$ cat config.mk
export PLATFORM = ihp-sg13g2
export DESIGN_NAME = stream_mux
export DESIGN_NICKNAME = d
export VERILOG_FILES = /design/src/rtl/stream_mux_pkg.sv /design/src/rtl/rr_arbiter.sv /design/src/rtl/stream_mux.sv
export SDC_FILE = /design/constraint.sdc
export NUM_CORES = 1
export LEC_CHECK = 0
export ABC_AREA = 1
export BUFFER_PORTS_ARGS = -buffer_cell sg13g2_buf_2
export CORE_AREA = 24 24 87 90
export DETAILED_ROUTE_END_ITERATION = 16
export DIE_AREA = 0 0 111 114
export GPL_ROUTABILITY_DRIVEN = 0
export PLACE_DENSITY = 0.84
export SYNTH_ARGS = -nofsm -noshare
export SYNTH_HDL_FRONTEND = slang
export SYNTH_SLANG_ARGS = --single-unit
export TNS_END_PERCENT = 10
$ cat constraint.sdc
create_clock -name clk -period 3.3 [get_ports clk]
set_input_delay 0.165 -clock clk [delete_from_list [all_inputs] [get_ports clk]]
set_output_delay 0.165 -clock clk [all_outputs]
set_load 0.1 [all_outputs]
$ cat src/rtl/stream_mux_pkg.sv
// Shared constants and helpers for the stream_mux block.
package stream_mux_pkg;

  localparam int NR_CH_DEF    = 4;
  localparam int DATA_LEN_DEF = 8;

  // Channel index width: $clog2(n), never narrower than 1 bit.
  function automatic int sel_w(input int n);
    return ($clog2(n) < 1) ? 1 : $clog2(n);
  endfunction

endpackage

$ cat src/rtl/rr_arbiter.sv
// Combinational round-robin search: starts one past ptr, wraps, first request wins.
module rr_arbiter
  import stream_mux_pkg::*;
#(
  parameter  int NR_CH   = NR_CH_DEF,
  localparam int SEL_LEN = sel_w(NR_CH)
) (
  input  logic [NR_CH-1:0]   req,
  input  logic [SEL_LEN-1:0] ptr,
  output logic               gnt_vld,
  output logic [SEL_LEN-1:0] gnt_idx
);

  logic [SEL_LEN-1:0] idx;

  // Walk from lowest priority (ptr itself) to highest (ptr+1) so the last hit wins.
  always_comb begin
    gnt_vld = 1'b0;
    gnt_idx = '0;
    idx     = '0;
    for (int k = NR_CH; k >= 1; k--) begin
      idx = SEL_LEN'((int'(ptr) + k) % NR_CH);
      if (req[idx]) begin
        gnt_vld = 1'b1;
        gnt_idx = idx;
      end
    end
  end

endmodule

$ cat src/rtl/stream_mux.sv
// N-channel valid/ready stream mux with round-robin arbitration and a registered output.
// Define STREAM_MUX_SEL_EN to add a sel port that forces the granted channel.
module stream_mux
  import stream_mux_pkg::*;
#(
  parameter  int NR_CH    = NR_CH_DEF,
  parameter  int DATA_LEN = DATA_LEN_DEF,
  localparam int SEL_LEN  = sel_w(NR_CH)
) (
  input  logic                      clk,
  input  logic                      rst_n,
`ifdef STREAM_MUX_SEL_EN
  input  logic [SEL_LEN-1:0]        sel,
`endif
  input  logic [NR_CH-1:0]          in_valid,
  output logic [NR_CH-1:0]          in_ready,
  input  logic [NR_CH*DATA_LEN-1:0] in_data,
  output logic                      out_valid,
  input  logic                      out_ready,
  output logic [DATA_LEN-1:0]       out_data,
  output logic [SEL_LEN-1:0]        out_ch
);

  logic [SEL_LEN-1:0] ptr;
  logic               gnt_vld;
  logic [SEL_LEN-1:0] gnt_idx;
  logic               ld_ok;
  logic               xfer;

`ifdef STREAM_MUX_SEL_EN
  always_comb begin
    gnt_vld = 1'b0;
    gnt_idx = sel;
    if (int'(sel) < NR_CH) gnt_vld = in_valid[sel];
  end
`else
  rr_arbiter #(.NR_CH(NR_CH)) u_arb (
    .req     (in_valid),
    .ptr     (ptr),
    .gnt_vld (gnt_vld),
    .gnt_idx (gnt_idx)
  );
`endif

  // rst_n gates ready so nothing is offered while the block is held in reset.
  assign ld_ok    = !out_valid || out_ready;
  assign xfer     = rst_n && gnt_vld && ld_ok;
  assign in_ready = xfer ? ({{(NR_CH-1){1'b0}}, 1'b1} << gnt_idx) : '0;

  always_ff @(posedge clk or negedge rst_n) begin
    if (!rst_n) begin
      out_valid <= 1'b0;
      out_data  <= '0;
      out_ch    <= '0;
      ptr       <= SEL_LEN'(NR_CH - 1);
    end else if (xfer) begin
      out_valid <= 1'b1;
      out_data  <= in_data[gnt_idx*DATA_LEN +: DATA_LEN];
      out_ch    <= gnt_idx;
      ptr       <= gnt_idx;
    end else if (out_ready) begin
      out_valid <= 1'b0;
    end
  end

endmodule

# Word level (Yosys, flattened, before mapping)
# Index checks and enable logic that the tools add are counted.
# word_totals
reg_bits,13
latchBits,0
ram_bits,0
mem_bits_ro,0
output_inout_bits,15
wordCells,38
mem_count,0
# op_classes
n_addsub,4
multipliers,0
n_div,0
order_cmp,4
eq_ne,0
shift,2
mux,19
bitwise,0
n_reduce_logical,5
# ops
operator,count
variable part select 32 x 6 -> 8 bit,1
"less-than comparator 2 x 3 -> 1 bit, second input constant",4
two-way mux 1 bit,10
binary-select mux 1 bit (select 2 bit),4
two-way mux 2 bit,4
"adder 2 x 1 -> 2 bit, second input constant",2
"adder 2 bit, second input constant",2
two-way mux 4 bit,1
"<< shifter 1 x 2 -> 4 bit, first input constant",1
logical AND 1 bit,2
nonzero test 2 bit,1
logical NOT 1 bit,1
logical OR 1 bit,1

# Longest topological paths before layout
# Gate-level depths: netlist of run 1.
# depth
ltp_word,10
depth_mapped,15

# Cells and area by module
# Synthesis of run 1 repeated with hierarchy kept, for this count alone.
# hier_totals
cells_unflattened,156
area_unflattened_um2,1886.9
# by_module_without_submodules
module,n_inst,cells_each,area_per_inst_um2,seq_area_each_um2
stream_mux,1,117,1549.5,636.9
rr_arbiter,1,39,337.4,0.0

# Worst setup path after synthesis of run 1
# No wires, ideal clock.
# synth_path
path_type,reg2out
startpoint,register ptr[0]
endpoint,output in_ready[0]
t_arrival_ns,1.600
slack_ns,1.535
path_stages_with_launch,13
n_path_buf,2
cell_sequence,dfrbpq_1 -> buf_16 -> nand2_1 -> nand2_2 -> nand2_1 -> nor2_2 -> nor2_2 -> a21oi_2 -> inv_4 -> buf_8 -> nor2_2 -> inv_1 -> nor2_1
# synth_between
elab_chain_len,10
# synth_rtl
element,line_no,rtl
"start, declared",stream_mux.sv:24,logic [SEL_LEN-1:0] ptr;
"start signal, assigned",stream_mux.sv:55,ptr <= SEL_LEN'(NR_CH - 1);
"start signal, assigned",stream_mux.sv:60,ptr <= gnt_idx;
adder 2 x 1 -> 2 bit,rr_arbiter.sv:22,idx = SEL_LEN'((int'(ptr) + k) % NR_CH);
binary-select mux 1 bit (select 2 bit),rr_arbiter.sv:23,if (req[idx]) begin
two-way mux 1 bit (implied by the code),rr_arbiter.sv:23,
two-way mux 1 bit (4 in series),rr_arbiter.sv:23,
logical AND 1 bit (2 in series),stream_mux.sv:47,assign xfer = rst_n && gnt_vld && ld_ok;
two-way mux 4 bit (*),stream_mux.sv:48,"assign in_ready = xfer ? ({{(NR_CH-1){1'b0}}, 1'b1} << gnt_idx) : '0;"
"end, declared",stream_mux.sv:16,"output logic [NR_CH-1:0] in_ready,"
# Every way passes the cells marked *; elsewhere a longest branch is shown, timed or not. The select of a mux whose other input is x is not followed.

# Worst setup path in the final report of run 1
# Ends and elaborated chain as after synthesis.

==> out/metrics.cfg, run 1 <==
[die]
coreArea_um2=3800
die-width_um=111
die-area_um2=12700
initial_utilization_pct=52.1
die_h_um=114
ioPinCount=54
rows=16
taps=0

[synthesis]
synthFlopType=dfrbpq_1
yosysTopAreaCell=dfrbpq_1
synth.area.top_cells=dfrbpq_1 32%, nand3_1 14%, nand2_1 7.7%
seq_area_frac_synth_pct=32.2
syn_nets=191
syn_avg_cell_area_um2=13.0
ys_seq_elements=13
syn-cell-area_um2=1980
yosys_warnings=1
synth_most_common_cell=nand3_1
postSynthCellCount=152
synthTopCellsByCount=30 x nand3_1, 21 x nand2_1, 13 x dfrbpq_1, 12 x nor2b_1
synth.distinct_cells=24
yosys.area.top_type_share_pct=32.2

[final_layout]
drive_above_1_share_pct=39.2
num_antenna_cells=0
num-nets-final=252
area_growth_pct=22.5
fin_area_um2=2430
final_core_util_pct=63.8

[detailed_routing]
vias=1139
ant_nets=0
vias_per_cell=5.37
wl_mm=4.92
drt_iter0_markers=101
dr.pass1.iters=4
route.detailed.drc=0
post_drt_wl_per_cell_um=23.2

[worst_hold_path]
hold_path_class=in2reg
holdPathStages=3

[placed_design]
placed_area_um2=2390
dp_hpwl_mm=4.36
numPortBuffers=53

[timing]
min_period_ps=2050
finalSetupTns_ps=0
period_share_pct=62.3
hold_viol_final=0
tightest_slew_ps=225
drv_fanout=0
grt_setup_unrepaired=no
setup_viol=0
fin_worst_skew_ps=2.41
clock.fmax_ghz=0.487
relSlewSlack_pct=91.0
slew_viol_final=0
worst_hold_slack_ps=217

[setup_path]
cp.depth=13
arrival_ps=1890
slowest_delay_ps=240
slowest_stage=dfrbpq_1
end_kind=primary output
critical_path_required_ps=3130
crit_buf_inv=5
worstSetupPathType=reg2out
critPathMostFrequentCell=nor2_2
critPathTopFamily=buffers and inverters
crit_fanout=8
cp-start-kind=flop
crit_chain=buf_1, nand2_1, nand2_2, nand2_1, nor2_2, nor2_2, a21oi_2, inv_4, buf_1, nor2_2, inv_1, nor2_1, buf_2
r2r_cells=13

[clocking]
htreeDepth=1
cts-root-buf=buf_2
cts_tree=built
clk_pin_slew_ps=70
clock_path_buffers=2
cts_hold_buf=0
cts-resized-gates=0
postCtsSetupRepairBufs=0
clock-sinks=13
clk_latency_ps=170
cts_made_buffers=3

[global_routing]
grt_pass1_vias=1186
antenna_found_initial=0
grt_max_degree=9
grt_pass1_wl_mm=7.57
track_usage_pct=5.41
overflow=0

[flow_run]
max-cap-violations=0

[status]
outcome=completed

==> per-layer routing <==
layer   wire (um)  track usage, %  vias to the layer above
Metal1          -               -                      620
Metal2       2830            14.7                      491
Metal3       1970            7.90                       28
Metal4        122               0                        0
Metal5          0               0                        -
==> worst paths after layout <==
check                           from     endpoint  slack [ps]
max                           ptr[0]  in_ready[0]        1250
min                        out_ready    out_valid         220
max reg2reg                   ptr[0]  out_data[2]        1560
min reg2reg                out_ch[1]    out_ch[1]         300
max in group asynchronous      rst_n  out_data[1]        2780
min in group asynchronous      rst_n  out_data[5]         230
==> state kept, by name, summed over array words and instances, names as in the netlist <==
signal and count:
out_data 8, out_ch 2, ptr 2, out_valid 1
==> cell families after synthesis <==
| family | synth area share [%] |
|---|---|
| DFF | 32.2 |
| AOI/OAI and AO/OA | 7.79 |
| buffers and inverters | 11.0 |
| and+or+nand+nor | 47.6 |
| xor gates and xnor gates | 1.47 |
==> worst register-to-register path: cells and delay by family, from the launching register on <==
| kind | cells | stage delay, ps |
|---|---|---|
| compound gates | 2 | 260 |
| buf+inv | 3 | 430 |
| flops | 1 | 240 |
| simple gates | 8 | 700 |
==> stage by stage <==
| stage | std cells | worst slack [ps] |
|---|---|---|
| CTS | 212 | 1230 |
| detailed placement | 208 | 1450 |
| global placement | 208 | 1530 |
| global route | 212 | 1070 |
| finish | 212 | 1250 |
| floorplan | 152 | 1540 |
==> placed cells by master, fill, tap and decap left out, drive strengths merged <==
cell | Yosys | final
nand3 | 30 | 30
nor2b | 19 | 19
o21ai | 1 | 1
nand2b | 8 | 8
a21oi | 12 | 12
nor2 | 15 | 15
xnor2 | 1 | 1
buf | 6 | 65
a21o | 2 | 2
nand4 | 1 | 1
dfrbpq | 13 | 13
xor2 | 1 | 1
inv | 12 | 13
nand2 | 31 | 31
==> cell type report <==
class | count | area, um^2
fillers | 208 | 1380
flip-flops and latches | 13 | 637
inverters | 12 | 85.3
repair buffers | 62 | 546
clock inverters | 1 | 5.44
clock buffers | 3 | 27.2
multi-input cells | 121 | 1120
Power of run 1 is not shown: default switching activity piles up to over one toggle a cycle in this logic, so the estimate is an artifact.
==> run 2, diff against run 1 <==
Settings changed: CORE_AREA 24 24 87 90 to not set, CORE_MARGIN set to 24, CORE_UTILIZATION set to 49, DIE_AREA 0 0 111 114 to not set, PLACE_DENSITY 0.84 to 0.82.
Clock period 3.3 ns to 2.1 ns, I/O delays scaled along.
==> run 2 against run 1 <==
Compared with the run above:
- critical path depth down 2
- hold slack worse by 70 ps
- count of clock-buffer cells in the layout unchanged
- die area down 1.6%
- via count down 0.18%
- design area about the same
- worst setup slack worse by 950 ps
- cell count unchanged
- highest routed layer unchanged
==> out/metrics.cfg, run 2 (same netlist as run 1, synthesis figures left out) <==
[setup_path]
end_kind=primary output  ; unchanged
cp-start-kind=flop  ; unchanged
r2r_cells=12  ; was 13
crit_fanout=8  ; unchanged
rrSetupSlack_ps=360  ; was 1560 ps
endpoint=in_ready[2]  ; was in_ready[0]
crit_path_start=ptr[0]  ; unchanged
arrival_ps=1700  ; was 1890 ps
r2r-start=ptr[0]  ; unchanged
r2r-end=out_data[5]  ; was out_data[2]
critical_path_required_ps=2000  ; was 3130 ps
worstSetupPathType=reg2out  ; unchanged

[global_routing]
use_metal4_pct=0.345  ; was 0%
grt_pass1_wl_mm=7.93  ; was 7.57 mm
track_usage_pct=5.81  ; was 5.41%
grt_max_degree=9  ; unchanged
antenna_found_initial=0  ; unchanged
metal2_usage_pct=16.1  ; was 14.7%
overflow=0  ; unchanged
grtUsagemetal3_pct=7.89  ; was 7.90%
busiest_layer=Metal2  ; unchanged
grt_pass1_vias=1193  ; was 1,186

[die]
coreArea_um2=3830  ; was 3800 um^2
die_h_um=112  ; was 114 um
die-area_um2=12400  ; was 12,700 um^2
die-width_um=112  ; was 111 um
ioPinCount=54  ; unchanged
taps=0  ; unchanged
rows=16  ; unchanged
initial_utilization_pct=51.7  ; was 52.1%

[final_layout]
num-nets-final=252  ; unchanged
final_common_cell=buf_2  ; unchanged
area_growth_pct=22.6  ; was 22.5%
multi_input_area_um2=1120  ; unchanged
regArea_um2=637  ; unchanged
biggestRegsByFlops=out_data (8), out_ch (2), ptr (2)  ; unchanged
num_antenna_cells=0  ; unchanged
largest_reg_flops=8  ; unchanged
num-fill-cells=230  ; was 208
drive_above_1_share_pct=39.6  ; was 39.2%
top_register=out_data  ; unchanged
finalNonFillerCells=212  ; unchanged
layout.cells.most_common_list=57 x buf_2, 30 x nand3_1, 21 x nand2_1  ; was 56 x buf_2, 30 x nand3_1, 21 x nand2_1

[timing]
tightest_slew_ps=221  ; was 225 ps
clock.fmax_ghz=0.553
fin_worst_skew_ps=5.45  ; was 2.41 ps
period_share_pct=86.1
hold_viol_final=0  ; unchanged
finalSetupTns_ps=0  ; unchanged
drv_fanout=0  ; unchanged
min_period_ps=1810
relSlewSlack_pct=91.2  ; was 91.0%
slew_viol_final=0  ; unchanged
grt_setup_unrepaired=no  ; unchanged
setup_viol=0  ; unchanged

[clocking]
cts_tree=built  ; unchanged
clock_path_buffers=2  ; unchanged
clock-sinks=13  ; unchanged
htreeDepth=1  ; unchanged
clk_latency_ps=170  ; about the same
cts_hold_buf=0  ; unchanged
clk_pin_slew_ps=80  ; was 70 ps
cts_made_buffers=3  ; unchanged
postCtsSetupRepairBufs=0  ; unchanged
cts-resized-gates=0  ; unchanged
cts-root-buf=buf_2  ; unchanged

[placed_design]
numPortBuffers=53  ; unchanged
place_inst=208  ; unchanged
dp_hpwl_mm=4.62  ; was 4.36 mm

[flow_run]
max-cap-violations=0  ; unchanged

[detailed_routing]
route.detailed.drc=0  ; unchanged
ant_nets=0  ; unchanged
dr.pass1.iters=4  ; unchanged
wl_mm=5.21  ; was 4.92 mm
post_drt_wl_per_cell_um=24.6  ; was 23.2 um
drt_iter0_markers=91  ; was 101
vias_per_cell=5.36  ; was 5.37
vias=1137  ; was 1,139

[status]
outcome=completed  ; unchanged

[worst_hold_path]
hold_path_class=in2reg  ; unchanged

run 2: critical path: stages (launching register included):
cell and delay, ps:
dfrbpq_1 270, buf_1 200, xnor2_1 200, nand2_1 110, nand2_1 60, nand2_2 70, nand2_2 50, nand2_1 60
nand2_2 100, nand2_1 90, nor2_1 80, buf_2 230
run 2: layout make-up:
type,count,area share [%]
Sequential cell,13,26.2
Multi-Input combinational cell,121,46.3
Timing Repair Buffer,62,22.6
Clock inverter,1,0.224
Inverter,12,3.51
Clock buffer,3,1.12
run 2: worst min-delay path by stage:
stage / from / to / slack (ps) / depth (start not counted)
2_1_floorplan: rst_n / out_ch[0] / 200 / 0
3_3_place_gp: out_ch[1] / out_ch[1] / 290 / 2
3_5_place_dp: out_ch[0] / out_ch[0] / 290 / 2
4_1_cts: out_ready / out_valid / 150 / 3
5_1_grt: out_ready / out_valid / 150 / 3
6_report: out_ready / out_valid / 150 / 3
run 2: through the flow:
| step | worst slack, ps | area [um^2] | util [%] | hold slack (ps) |
|---|---|---|---|---|
| 2_1_floorplan | 395 | 1980 | - | 202 |
| 3_3_place_gp | 475 | 2400 | 62.5 | 292 |
| 3_5_place_dp | 389 | 2400 | 62.5 | 292 |
| 4_1_cts | 273 | 2430 | 63.4 | 145 |
| 5_1_grt | 112 | 2430 | 63.4 | 145 |
| 6_report | 293 | 2430 | 63.4 | 147 |
run 2: routing by layer:
layer / wire (um) / up-vias / share of wire [%]
Metal4: 199 / 0 / 3.8
Metal5: 0 / - / 0
Metal2: 2960 / 479 / 57
Metal1: - / 619 / -
Metal3: 2050 / 39 / 39
Power of run 2 is left out for the same reason.
